## src/rtl/ov5640_capture.sv

```systemverilog
// ov5640_capture: OV5640 DVP capture, drops start-up frames, packs byte pairs into RGB565 pixels.
// Latency: 2 pclk from the second byte of a pair at the pins to dip_en/dip_data.
// Backpressure: none; the sensor cannot be stalled, pixels stream out at the DVP byte rate / 2.

module ov5640_capture #(
  parameter int FRAME_SKIP = 10,
  parameter int H_PIXEL    = 640,
  parameter int V_PIXEL    = 480
) (
  input  logic        pclk,
  input  logic        rst_n,
  input  logic        cfg_done,
  input  logic        ov_vsync,
  input  logic        ov_href,
  input  logic [7:0]  ov_data,
  output logic        dip_en,
  output logic [15:0] dip_data,
  output logic        frame_start,
  output logic        line_err,
  output logic        frame_err
);

  typedef enum logic [1:0] {
    S_IDLE   = 2'd0,
    S_SKIP   = 2'd1,
    S_ACTIVE = 2'd2
  } state_t;

  localparam bit          NO_SKIP  = (FRAME_SKIP == 0);
  localparam logic [8:0]  SKIP_TGT = FRAME_SKIP[8:0];
  localparam logic [11:0] H_TGT    = H_PIXEL[11:0];
  localparam logic [10:0] V_TGT    = V_PIXEL[10:0];

  state_t      state_q, state_d;

  logic        vs_r1_q, vs_r2_q;
  logic        href_r1_q, href_r2_q;
  logic [7:0]  data_r1_q;

  logic [7:0]  skip_cnt_q, skip_cnt_d;
  logic        phase_q, phase_d;
  logic [7:0]  hi_q, hi_d;
  logic [11:0] pix_cnt_q, pix_cnt_d;
  logic [10:0] line_cnt_q, line_cnt_d;
  logic [10:0] line_next;

  logic        dip_en_q, dip_en_d;
  logic [15:0] dip_data_q, dip_data_d;
  logic        frame_start_q, frame_start_d;
  logic        line_err_q, line_err_d;
  logic        frame_err_q, frame_err_d;

  logic        vs_rise;
  logic        href_fall;
  logic        skip_hit;
  logic        entry;

  // Register the DVP pins once; vsync and href get a second stage for edge detection.
  always_ff @(posedge pclk or negedge rst_n) begin
    if (!rst_n) begin
      vs_r1_q   <= 1'b0;
      vs_r2_q   <= 1'b0;
      href_r1_q <= 1'b0;
      href_r2_q <= 1'b0;
      data_r1_q <= 8'h00;
    end else begin
      vs_r1_q   <= ov_vsync;
      vs_r2_q   <= vs_r1_q;
      href_r1_q <= ov_href;
      href_r2_q <= href_r1_q;
      data_r1_q <= ov_data;
    end
  end

  assign vs_rise   = vs_r1_q & ~vs_r2_q;
  assign href_fall = href_r2_q & ~href_r1_q;
  assign skip_hit  = (({1'b0, skip_cnt_q} + 9'd1) == SKIP_TGT);
  // The vsync edge that leaves SKIP (or IDLE when nothing is skipped) also opens the first frame.
  assign entry     = cfg_done && vs_rise &&
                     (((state_q == S_IDLE) && NO_SKIP) || ((state_q == S_SKIP) && skip_hit));

  // FSM state register.
  always_ff @(posedge pclk or negedge rst_n) begin
    if (!rst_n) begin
      state_q <= S_IDLE;
    end else begin
      state_q <= state_d;
    end
  end

  // FSM next state: losing cfg_done always returns to IDLE.
  always_comb begin
    state_d = state_q;
    if (!cfg_done) begin
      state_d = S_IDLE;
    end else begin
      case (state_q)
        S_IDLE: begin
          if (NO_SKIP) begin
            if (vs_rise) state_d = S_ACTIVE;
          end else begin
            state_d = S_SKIP;
          end
        end
        S_SKIP:   if (vs_rise && skip_hit) state_d = S_ACTIVE;
        S_ACTIVE: state_d = S_ACTIVE;
        default:  state_d = S_IDLE;
      endcase
    end
  end

  // FSM outputs and datapath: skip counting, byte pairing, line/frame geometry checks.
  always_comb begin
    skip_cnt_d    = skip_cnt_q;
    phase_d       = phase_q;
    hi_d          = hi_q;
    pix_cnt_d     = pix_cnt_q;
    line_cnt_d    = line_cnt_q;
    line_next     = line_cnt_q;
    dip_en_d      = 1'b0;
    dip_data_d    = dip_data_q;
    frame_start_d = 1'b0;
    line_err_d    = 1'b0;
    frame_err_d   = 1'b0;

    if (!cfg_done) begin
      // Gating on the live level also suppresses a pixel whose second byte lands this cycle.
      skip_cnt_d = 8'd0;
      phase_d    = 1'b0;
      pix_cnt_d  = 12'd0;
      line_cnt_d = 11'd0;
    end else if (state_q != S_ACTIVE) begin
      phase_d    = 1'b0;
      pix_cnt_d  = 12'd0;
      line_cnt_d = 11'd0;
      if (state_q == S_IDLE) begin
        skip_cnt_d = 8'd0;
      end else if (vs_rise && (skip_cnt_q != 8'hFF)) begin
        skip_cnt_d = skip_cnt_q + 8'd1;
      end
      if (entry) frame_start_d = 1'b1;
    end else begin
      if (href_r1_q) begin
        phase_d = ~phase_q;
        if (!phase_q) begin
          hi_d = data_r1_q;
        end else begin
          dip_en_d   = 1'b1;
          dip_data_d = {hi_q, data_r1_q};
          if (pix_cnt_q != 12'hFFF) pix_cnt_d = pix_cnt_q + 12'd1;
        end
      end else begin
        // Realign so every line begins on a high byte; an orphan high byte is dropped.
        phase_d = 1'b0;
      end

      if (href_fall) begin
        line_err_d = (pix_cnt_q != H_TGT) || phase_q;
        if (line_cnt_q != 11'h7FF) line_next = line_cnt_q + 11'd1;
        pix_cnt_d = 12'd0;
      end
      line_cnt_d = line_next;

      // Frame check sees the line that may have closed in this same cycle.
      if (vs_rise) begin
        frame_start_d = 1'b1;
        frame_err_d   = (line_next != V_TGT);
        line_cnt_d    = 11'd0;
        pix_cnt_d     = 12'd0;
      end
    end
  end

  // Datapath and output registers.
  always_ff @(posedge pclk or negedge rst_n) begin
    if (!rst_n) begin
      skip_cnt_q    <= 8'd0;
      phase_q       <= 1'b0;
      hi_q          <= 8'h00;
      pix_cnt_q     <= 12'd0;
      line_cnt_q    <= 11'd0;
      dip_en_q      <= 1'b0;
      dip_data_q    <= 16'h0000;
      frame_start_q <= 1'b0;
      line_err_q    <= 1'b0;
      frame_err_q   <= 1'b0;
    end else begin
      skip_cnt_q    <= skip_cnt_d;
      phase_q       <= phase_d;
      hi_q          <= hi_d;
      pix_cnt_q     <= pix_cnt_d;
      line_cnt_q    <= line_cnt_d;
      dip_en_q      <= dip_en_d;
      dip_data_q    <= dip_data_d;
      frame_start_q <= frame_start_d;
      line_err_q    <= line_err_d;
      frame_err_q   <= frame_err_d;
    end
  end

  assign dip_en      = dip_en_q;
  assign dip_data    = dip_data_q;
  assign frame_start = frame_start_q;
  assign line_err    = line_err_q;
  assign frame_err   = frame_err_q;

endmodule
```

## config.mk

```make
export PLATFORM = ihp-sg13g2
export DESIGN_NAME = ov5640_capture
export DESIGN_NICKNAME = d
export VERILOG_FILES = /design/src/rtl/ov5640_capture.sv
export SDC_FILE = /design/constraint.sdc
export NUM_CORES = 1
export LEC_CHECK = 0
export ABC_AREA = 1
export BUFFER_PORTS_ARGS = -buffer_cell sg13g2_buf_4
export CAP_MARGIN = 40
export CORE_AREA = 24 24 123 126
export CTS_CLUSTER_DIAMETER = 200
export DETAILED_ROUTE_END_ITERATION = 10
export DIE_AREA = 0 0 147 150
export PLACE_DENSITY = 0.83
export SLEW_MARGIN = 20
export SYNTH_ARGS = -nofsm -noshare
export SYNTH_HDL_FRONTEND = slang
export SYNTH_SLANG_ARGS = --single-unit
```

## constraint.sdc

```tcl
create_clock -name pclk -period 2.55 [get_ports pclk]
set_input_delay 0.51 -clock pclk [delete_from_list [all_inputs] [get_ports pclk]]
set_output_delay 0.51 -clock pclk [all_outputs]
set_load 0.02 [all_outputs]
```

==> flow_metrics.py, run 1 <==
metrics = {
    "placed_design": {
        "io_buffers": 32,
        "dp_cells": 383,
        "dpl_worst_slack_ns": 0.686,
        "place_congestion": 0.498,
        "dp_hpwl_mm": 6.74,
    },
    "sta": {
        "skew_ns": 0.00412,
        "drv_fanout": 1,
        "fin_crit_sh_pct": 67.4,
        "worst_slew_margin_rel_pct": 87.5,
        "hold_viol_final": 0,
        "fin_setup_tns_ns": 0,
        "tightest_slew_ns": 0.314,
        "setup_viol": 0,
        "timing.fmax_mhz": 582,
        "layout_setup_ws_ns": 0.832,
        "rsz0062_at_grt": "no",
        "fin_crit_ns": 1.72,
        "slew_violations": 0,
    },
    "logic_synthesis": {
        "syn_area_per_cell_sq_um": 17.4,
        "ys.flop_type": "dfrbpq_1",
        "netlist_top_cells_area": "dfrbpq_1 62%, nand2_1 6.2%, nor2_1 5.3%",
        "seq_area_frac_synth_pct": 61.8,
        "synth_top_area_cell": "dfrbpq_1",
        "synth_area_sq_um": 5860,
        "synth_nets": 349,
        "yosysUniqueCellTypes": 24,
        "synth-seq-cells": 74,
        "netlist.area_leader.share_pct": 61.8,
        "ys.warnings.count": 1,
        "synthCells": 336,
        "post-synth-top-count-cell": "dfrbpq_1",
        "synth_common_cells": "74 x dfrbpq_1, 50 x nand2_1, 43 x inv_1, 43 x nor2_1, 30 x a21oi_1",
    },
    "clocking": {
        "clock_path_buffers": 2,
        "cts_root_buf": "buf_4",
        "cts.clk_slew.worst_paths_ns": 0.03,
        "cts_tree": "built",
        "cts_setup_buffers": 0,
        "cts.hold.buffers_added": 0,
        "htree_levels": 4,
        "numCtsBuffers": 17,
        "cts_sinks": 74,
        "postCtsResizedCells": 0,
        "clock_latency_ns": 0.33,
    },
    "route": {
        "drt_iter0_markers": 194,
        "postRouteAntennaNets": 0,
        "dr.pass1.iters": 4,
        "routedWlPerCell_um": 21.9,
        "routed_wl_mm": 8.91,
        "num_vias": 2366,
        "drc": 0,
        "via_per_inst": 5.83,
    },
    "outcome": {
        "status": "complete, but fails checks",
        "failed_checks": "fanout limit",
    },
    "die": {
        "nWellTaps": 0,
        "ios": 33,
        "die-area_sq_um": 22100,
        "die_x_um": 147,
        "coreArea_sq_um": 9720,
        "die_y_um": 150,
        "initial_core_util_pct": 60.3,
        "num_rows": 26,
    },
    "hold_path": {
        "hold_class": "reg -> reg",
    },
    "global_route": {
        "grt_use_total_pct": 6.10,
        "grt_first_pass_wirelength_mm": 15.2,
        "grt_pass1_vias": 2517,
        "gr-total-overflow": 0,
        "antenna_found_initial": 0,
        "grt_max_degree": 17,
    },
    "power_and_ir_drop": {
        "power.density_nw_per_um2": 356,
        "power.leakage_nw": 223,
        "ir_worst_vdd_v": 0.00280,
    },
    "final_layout": {
        "seqCellArea_sq_um": 3630,
        "drive_gt1_share_pct": 14.3,
        "antenna_cells": 0,
        "final_util_pct": 70.4,
        "nets": 415,
        "multi_input_area_sq_um": 1930,
        "fillers": 429,
        "area_delta_synth_final_pct": 16.7,
        "final_cells": 406,
    },
    "worst_setup_path": {
        "start_kind": "flop",
        "cp-end-kind": "flop",
        "cp_max_fo": 7,
        "crit_required_ns": 2.76,
        "critical_path_arrival_ns": 1.93,
        "criticalPathCategory": "reg -> reg",
    },
    "job": {
        "drv_cap": 0,
    },
}
[per-layer routing]
metal,wire [um],vias up,global-route usage (%)
Metal1,-,1290,-
Metal2,5080,1042,16.3
Metal3,3660,34,8.95
Metal4,168,0,0.128
Metal5,0,-,0
[layout make-up]
cell class / instances / share of cell area (%)
multi-input combinational: 212 / 28.3
sequential: 74 / 53.0
clock inverter: 6 / 0.477
clock buffer: 17 / 5.73
inverter: 43 / 3.42
timing repair buffer: 54 / 9.12
[critical path: stages, from the launching register on]
cell	delay, ns
dfrbpq_1	0.22
nand2_2	0.09
nor3_2	0.13
nand4_1	0.22
nor3_2	0.21
nand4_1	0.22
nand2_2	0.13
buf_1	0.17
inv_1	0.10
nand2_1	0.05
nand2_1	0.05
[state kept, by name, indices dropped and copies added, names as in the netlist]
register,count
href_r1_q,1
line_cnt_q,11
data_r1_q,8
dip_en,1
vs_r2_q,1
dip_data,16
hi_q,8
frame_start,1
line_err,1
href_r2_q,1
skip_cnt_q,8
pix_cnt_q,12
phase_q,1
state_q,2
vs_r1_q,1
frame_err,1
[kinds of logic (layout without fill, tap and decap cells)]
logic type | after synthesis | after routing | share of synthesized area (%)
and+or+nand+nor | 160 | 160 | 22.9
DFF | 74 | 74 | 61.8
buffers and inverters | 50 | 120 | 5.17
AOI/OAI and AO/OA | 35 | 35 | 5.42
xor gates and xnor gates | 9 | 9 | 2.23
muxes | 8 | 8 | 2.48
[layout by cell type (no fill, tap or decap), types with 5 or more instances in the layout]
| master | instances |
|---|---|
| nand2_1 | 50 |
| xnor2_1 | 7 |
| nand4_1 | 7 |
| inv_1 | 49 |
| dfrbpq_1 | 74 |
| a21oi_1 | 30 |
| o21ai_1 | 5 |
| buf_8 | 16 |
| mux2_1 | 8 |
| buf_4 | 33 |
| nor2_1 | 43 |
| buf_1 | 22 |
| nor3_1 | 21 |
| nand3_1 | 19 |
[power by group]
part	internal, W	switching (W)	total (W)
Sequential	0.00159	0.00000934	0.00160
Clock	0.000479	0.000294	0.000773
Combinational	0.0000296	0.0000380	0.0000677
Total	0.00210	0.000341	0.00244
[through the flow]
step	cell area [sq um]	total power, W	hold slack, ns
CTS	6840	0.00246	0.209
floorplan	5860	0.00163	0.191
global placement	6420	0.00168	0.199
global route	6840	0.00252	0.222
detailed placement	6420	0.00168	0.200
finish	6840	0.00244	0.207
[final timing paths]
kind / startpoint / cells past startpoint / slack (ns) / endpoint
worst max-delay path: pix_cnt_q[0] / 10 / 0.83 / pix_cnt_q[3]
worst min-delay path: vs_r1_q / 0 / 0.21 / vs_r2_q
worst max register to register: pix_cnt_q[0] / 10 / 0.83 / pix_cnt_q[3]
worst min register to register: vs_r1_q / 0 / 0.21 / vs_r2_q
max in group asynchronous: rst_n / 4 / 1.43 / pix_cnt_q[10]
min in group asynchronous: rst_n / 1 / 0.37 / dip_en
Power figures use the tool's default switching activity.
==> run 2, diff against run 1 <==
--- a/config.mk
+++ b/config.mk
@@ -8,11 +8,11 @@
 export ABC_AREA = 1
 export BUFFER_PORTS_ARGS = -buffer_cell sg13g2_buf_4
 export CAP_MARGIN = 40
-export CORE_AREA = 24 24 123 126
+export CORE_AREA = 24 24 126 129
 export CTS_CLUSTER_DIAMETER = 200
 export DETAILED_ROUTE_END_ITERATION = 10
-export DIE_AREA = 0 0 147 150
-export PLACE_DENSITY = 0.83
+export DIE_AREA = 0 0 150 153
+export PLACE_DENSITY = 0.78
 export SLEW_MARGIN = 20
 export SYNTH_ARGS = -nofsm -noshare
 export SYNTH_HDL_FRONTEND = slang
==> constraint.sdc (replaced) <==
create_clock -name pclk -period 1.6 [get_ports pclk]
set_input_delay 0.32 -clock pclk [delete_from_list [all_inputs] [get_ports pclk]]
set_output_delay 0.32 -clock pclk [all_outputs]
set_load 0.02 [all_outputs]
==> run 2 against run 1 <==
  * The flow still finishes with violations (fanout limit)
  * Count of clock-buffer cells in the layout stayed put
  * Sequential share of layout area is 0.58 points lower
  * Hold slack lost 0.13 ns
  * Flip-flop and latch count unchanged
  * Power rose by 60%
  * Combinational power increased by 62%
  * Final cell count increased by 1.7%
  * Sequential power up 59%
  * Worst setup slack worse by 0.68 ns
  * Via count increased by 2.3%
==> flow_metrics.py, run 2 (same netlist as run 1, synthesis figures left out) <==
metrics = {
    "final_layout": {
        "area_delta_synth_final_pct": 18.0,
        "postLayoutCellArea_sq_um": 6920,
        "mostFrequentLayoutCells": "74 x dfrbpq_1, 50 x nand2_1, 49 x inv_1, 43 x nor2_1, 33 x buf_4",
        "mostFrequentLayoutCell": "dfrbpq_1",
        "antenna_cells": 0,
        "drive_gt1_share_pct": 15.5,
        "largest_reg_flops": 16,
        "final_util_pct": 66.6,
        "fillers": 507,
        "nets": 422,
    },
    "route": {
        "routedWlPerCell_um": 22.2,
        "drt_iter0_markers": 137,
        "num_vias": 2420,
        "drc": 0,
        "dr.pass1.iters": 4,
        "postRouteAntennaNets": 0,
        "routed_wl_mm": 9.17,
        "via_per_inst": 5.86,
    },
    "clocking": {
        "numCtsBuffers": 17,
        "cts_root_buf": "buf_4",
        "postCtsResizedCells": 0,
        "cts.hold.buffers_added": 0,
        "cts.clk_slew.worst_paths_ns": 0.03,
        "clock_latency_ns": 0.32,
        "clock_path_buffers": 2,
        "htree_levels": 4,
        "cts_sinks": 74,
        "cts_tree": "built",
        "cts_setup_buffers": 0,
    },
    "worst_setup_path": {
        "cp_max_fo": 7,
        "start_kind": "flop",
        "criticalPathCategory": "reg -> reg",
        "critical_path_arrival_ns": 1.65,
        "worst-r2r-setup-slack_ns": 0.15,
        "crit_required_ns": 1.81,
        "cp-end-kind": "flop",
    },
    "power_and_ir_drop": {
        "p_comb_share_pct": 2.8,
        "clkPwrFrac_pct": 31.8,
        "internal_power_w": 0.00334,
        "ir_worst_vdd_v": 0.00535,
        "sw_frac_of_total_pct": 14.2,
        "switching_power_w": 0.000553,
        "power.leakage_nw": 256,
        "power.density_nw_per_um2": 563,
        "seqPwrFrac_pct": 65.4,
    },
    "sta": {
        "layout_setup_ws_ns": 0.152,
        "fin_crit_ns": 1.45,
        "setup_viol": 0,
        "fin_crit_sh_pct": 90.5,
        "timing.hold.ws_ns": 0.0818,
        "fin_setup_tns_ns": 0,
        "skew_ns": 0.00394,
        "worst_slew_margin_rel_pct": 88.8,
        "drv_fanout": 1,
        "slew_violations": 0,
        "timing.fmax_mhz": 691,
        "tightest_slew_ns": 0.282,
        "hold_viol_final": 0,
        "rsz0062_at_grt": "no",
    },
    "global_route": {
        "grt_use_total_pct": 5.85,
        "grt_max_degree": 17,
        "grt_pass1_vias": 2502,
        "antenna_found_initial": 0,
        "gr-total-overflow": 0,
        "grt_first_pass_wirelength_mm": 15.3,
    },
    "placed_design": {
        "io_buffers": 32,
        "place_congestion": 0.485,
        "dpl_worst_slack_ns": 0.147,
        "placed_area_sq_um": 6490,
        "dp_hpwl_mm": 7.05,
    },
    "die": {
        "num_rows": 27,
        "nWellTaps": 0,
        "coreArea_sq_um": 10400,
        "die_x_um": 150,
        "die_y_um": 153,
        "ios": 33,
        "die-area_sq_um": 23000,
        "initial_core_util_pct": 56.4,
    },
    "outcome": {
        "status": "complete, but fails checks",
        "failed_checks": "fanout limit",
    },
    "hold_path": {
        "hold_class": "in -> reg",
    },
    "job": {
        "drv_cap": 0,
    },
}
==> run 2: final cells by class <==
class	instances	area (sq um)	area share (%)
clock buffer	17	392	5.66
multi-input combinational	212	1930	28.0
clock inverter	6	32.7	0.472
timing repair buffer	61	700	10.1
sequential	74	3630	52.4
inverter	43	234	3.38
==> run 2: per-stage QoR <==
| step | total power [W] | instances |
|---|---|---|
| after global placement | 0.00268 | 390 |
| after global routing | 0.00401 | 413 |
| final | 0.00389 | 413 |
| after floorplan | 0.00260 | 336 |
| after detailed placement | 0.00268 | 390 |
| after CTS | 0.00392 | 413 |
==> run 2: worst max-delay path, stage by stage (launching register included) <==
cell and delay [ns]:
dfrbpq_1 0.21, nand2_2 0.08, nor3_2 0.12, nand4_1 0.22
nor3_2 0.17, nand4_1 0.17, nand2_2 0.06, buf_2 0.11
nand2_2 0.09, nand2_1 0.05, nand2_1 0.05
==> run 2: final timing paths <==
check,start,end,cells after the start
max,pix_cnt_q[0],pix_cnt_q[7],10
min,ov_data[5],data_r1_q[5],1
max reg2reg,pix_cnt_q[0],pix_cnt_q[7],10
min reg2reg,vs_r1_q,vs_r2_q,0
max in group asynchronous,rst_n,dip_data[7],3
min in group asynchronous,rst_n,vs_r2_q,1
==> run 2: power groups by stage <==
stage               Clock, W  Combinational, W  Sequential, W
floorplan                  0         0.0000275        0.00258
global placement           0          0.000108        0.00257
detailed placement         0          0.000111        0.00257
CTS                  0.00126          0.000112        0.00255
global route         0.00134          0.000122        0.00255
finish               0.00124          0.000110        0.00255
==> run 2: layer usage <==
metal	track usage, %	vias up	routed length, um
Metal5	0	-	0
Metal4	0.0979	0	273
Metal3	8.42	50	3740
Metal2	15.6	1070	5160
Metal1	-	1300	-
==> run 3, diff against run 2 <==
==> constraint.sdc (replaced) <==
create_clock -name pclk -period 1.4 [get_ports pclk]
set_input_delay 0.28 -clock pclk [delete_from_list [all_inputs] [get_ports pclk]]
set_output_delay 0.28 -clock pclk [all_outputs]
set_load 0.02 [all_outputs]
==> run 3 against run 2 <==
  * The run still ends with fanout limit unresolved
  * Sequential power rose by 14%
  * Clock skew is 0.0011 ns higher
  * Final cell count rose by 4.4%
  * Register-to-register slack worse by 0.12 ns
  * Non-clock buffer count up 18
  * Clock power is 15% higher
  * Via count is 4.2% higher
  * Flip-flop and latch count did not move
  * Maximum frequency increased by 5.8%
  * Die area unchanged
  * Critical path depth shrank 1
  * Critical endpoint is now pix_cnt_q[9]
  * Highest routed layer unchanged
==> flow_metrics.py, run 3 (same netlist as run 1, synthesis figures left out) <==
metrics = {
    "outcome": {
        "status": "complete, but fails checks",
        "failed_checks": "fanout limit",
    },
    "worst_setup_path": {
        "crit_required_ns": 1.61,
        "max_stage_delay_ns": 0.19,
        "cp_max_fo": 7,
        "path_buf_inv": 1,
        "start_kind": "flop",
        "critical_path_arrival_ns": 1.58,
        "slowest_stage": "dfrbpq_2",
        "criticalPathCategory": "reg -> reg",
        "cp_top_family": "simple AND/OR/NAND/NOR gates",
        "cp-end-kind": "flop",
        "crit_chain": "nand2_2 > nor3_2 > nand4_1 > nor3_2 > nand4_1 > nand2_2 > buf_8 > nand3_1 > nand2_1",
    },
    "placed_design": {
        "place_congestion": 0.490,
        "dp_hpwl_mm": 6.97,
        "dp_cells": 397,
        "dpl_worst_slack_ns": 0.00946,
        "io_buffers": 32,
        "placed_area_sq_um": 6560,
    },
    "final_layout": {
        "final_cells": 431,
        "area_delta_synth_final_pct": 21.4,
        "postLayoutCellArea_sq_um": 7120,
        "drive_gt1_share_pct": 18.1,
        "largest_reg_flops": 16,
        "nets": 440,
        "mostFrequentLayoutCells": "70 x dfrbpq_1, 49 x inv_1, 47 x nand2_1, 40 x nor2_1, 35 x buf_1",
        "mostFrequentLayoutCell": "dfrbpq_1",
        "antenna_cells": 0,
    },
    "sta": {
        "fin_setup_tns_ns": 0,
        "rsz0062_at_grt": "yes",
        "layout_setup_ws_ns": 0.0320,
        "fin_crit_ns": 1.37,
        "setup_viol": 0,
        "slew_violations": 0,
        "drv_fanout": 1,
        "worst_slew_margin_rel_pct": 91.6,
        "tightest_slew_ns": 0.211,
        "timing.fmax_mhz": 731,
        "fin_crit_sh_pct": 97.7,
        "hold_viol_final": 0,
        "skew_ns": 0.00506,
    },
    "global_route": {
        "gr-total-overflow": 0,
        "grt_pass1_vias": 2526,
        "grt_first_pass_wirelength_mm": 15.0,
        "grt_use_total_pct": 5.86,
        "grt_max_degree": 17,
        "antenna_found_initial": 0,
    },
    "power_and_ir_drop": {
        "power.leakage_nw": 250,
        "ir_worst_vdd_v": 0.00552,
        "power_w": 0.00447,
        "power.density_nw_per_um2": 627,
    },
    "clocking": {
        "cts_root_buf": "buf_4",
        "cts_tree": "built",
        "clock_path_buffers": 2,
        "numCtsBuffers": 17,
        "cts_sinks": 74,
        "cts.clk_slew.worst_paths_ns": 0.03,
        "htree_levels": 4,
        "clock_latency_ns": 0.33,
    },
    "route": {
        "drc": 0,
        "num_vias": 2522,
        "routedWlPerCell_um": 21.3,
        "dr.pass1.iters": 4,
        "drt_iter0_markers": 186,
        "routed_wl_mm": 9.19,
        "via_per_inst": 5.85,
        "postRouteAntennaNets": 0,
    },
    "die": {
        "initial_core_util_pct": 56.4,
        "die_x_um": 150,
        "num_rows": 27,
        "nWellTaps": 0,
        "die_y_um": 153,
        "ios": 33,
        "coreArea_sq_um": 10400,
        "die-area_sq_um": 23000,
    },
    "hold_path": {
        "hold_class": "in -> reg",
    },
    "job": {
        "drv_cap": 0,
    },
}
run 3: cell count changes in the layout (fill, tap and decap cells not counted), sizes merged:
cell / before / now
dlygate4sd3: 0 / 2
buf: 78 / 94
run 3: layer usage:
layer   up-vias  global-route usage, %  wire [um]
Metal5        -                      0          0
Metal4        0                      0        252
Metal3       56                   8.86       3800
Metal2     1127                   15.2       5140
Metal1     1339                      -          -
run 3: final cells by class:
cell class,count,area [sq um]
multi-input cells,212,1960
inverters,43,234
repair buffers,79,871
fillers,478,3270
clock buffers,17,392
clock inverters,6,32.7
flip-flops and latches,74,3630
run 3: where the power goes:
part,internal [W],switching [W]
combinational,0.0000584,0.0000713
clock,0.000873,0.000552
sequential,0.00289,0.0000178
run 3: per-stage QoR:
| step | hold WS [ns] | utilization (%) |
|---|---|---|
| after global routing | 0.000381 | 68.5 |
| final | 0.0370 | 68.5 |
| after global placement | 0.199 | 63.2 |
| after floorplan | 0.191 | - |
| after detailed placement | 0.205 | 63.2 |
| after CTS | 0.0206 | 67.3 |
run 3: worst paths after layout:
path / start / endpoint / slack [ns] / cells after the start
min: ov_data[2] / data_r1_q[2] / 0.04 / 1
max reg2reg: pix_cnt_q[1] / pix_cnt_q[9] / 0.03 / 9
min reg2reg: vs_r1_q / vs_r2_q / 0.21 / 0
max in group asynchronous: rst_n / line_cnt_q[9] / 0.81 / 3
min in group asynchronous: rst_n / dip_data[11] / 0.15 / 1
max: pix_cnt_q[1] / pix_cnt_q[9] / 0.03 / 9
run 3: worst reg2reg max path, stage by stage (launching register included):
cell	delay, ns
dfrbpq_2	0.19
nand2_2	0.07
nor3_2	0.12
nand4_1	0.17
nor3_2	0.16
nand4_1	0.18
nand2_2	0.12
buf_8	0.10
nand3_1	0.09
nand2_1	0.05
run 3: timing repair:
action                                  CTS  global route
gates resized for setup                   0            12
setup buffers                             0             9
endpoints found under the hold margin     0             2
endpoints found under the setup margin    0            21
hold buffers                              0             2
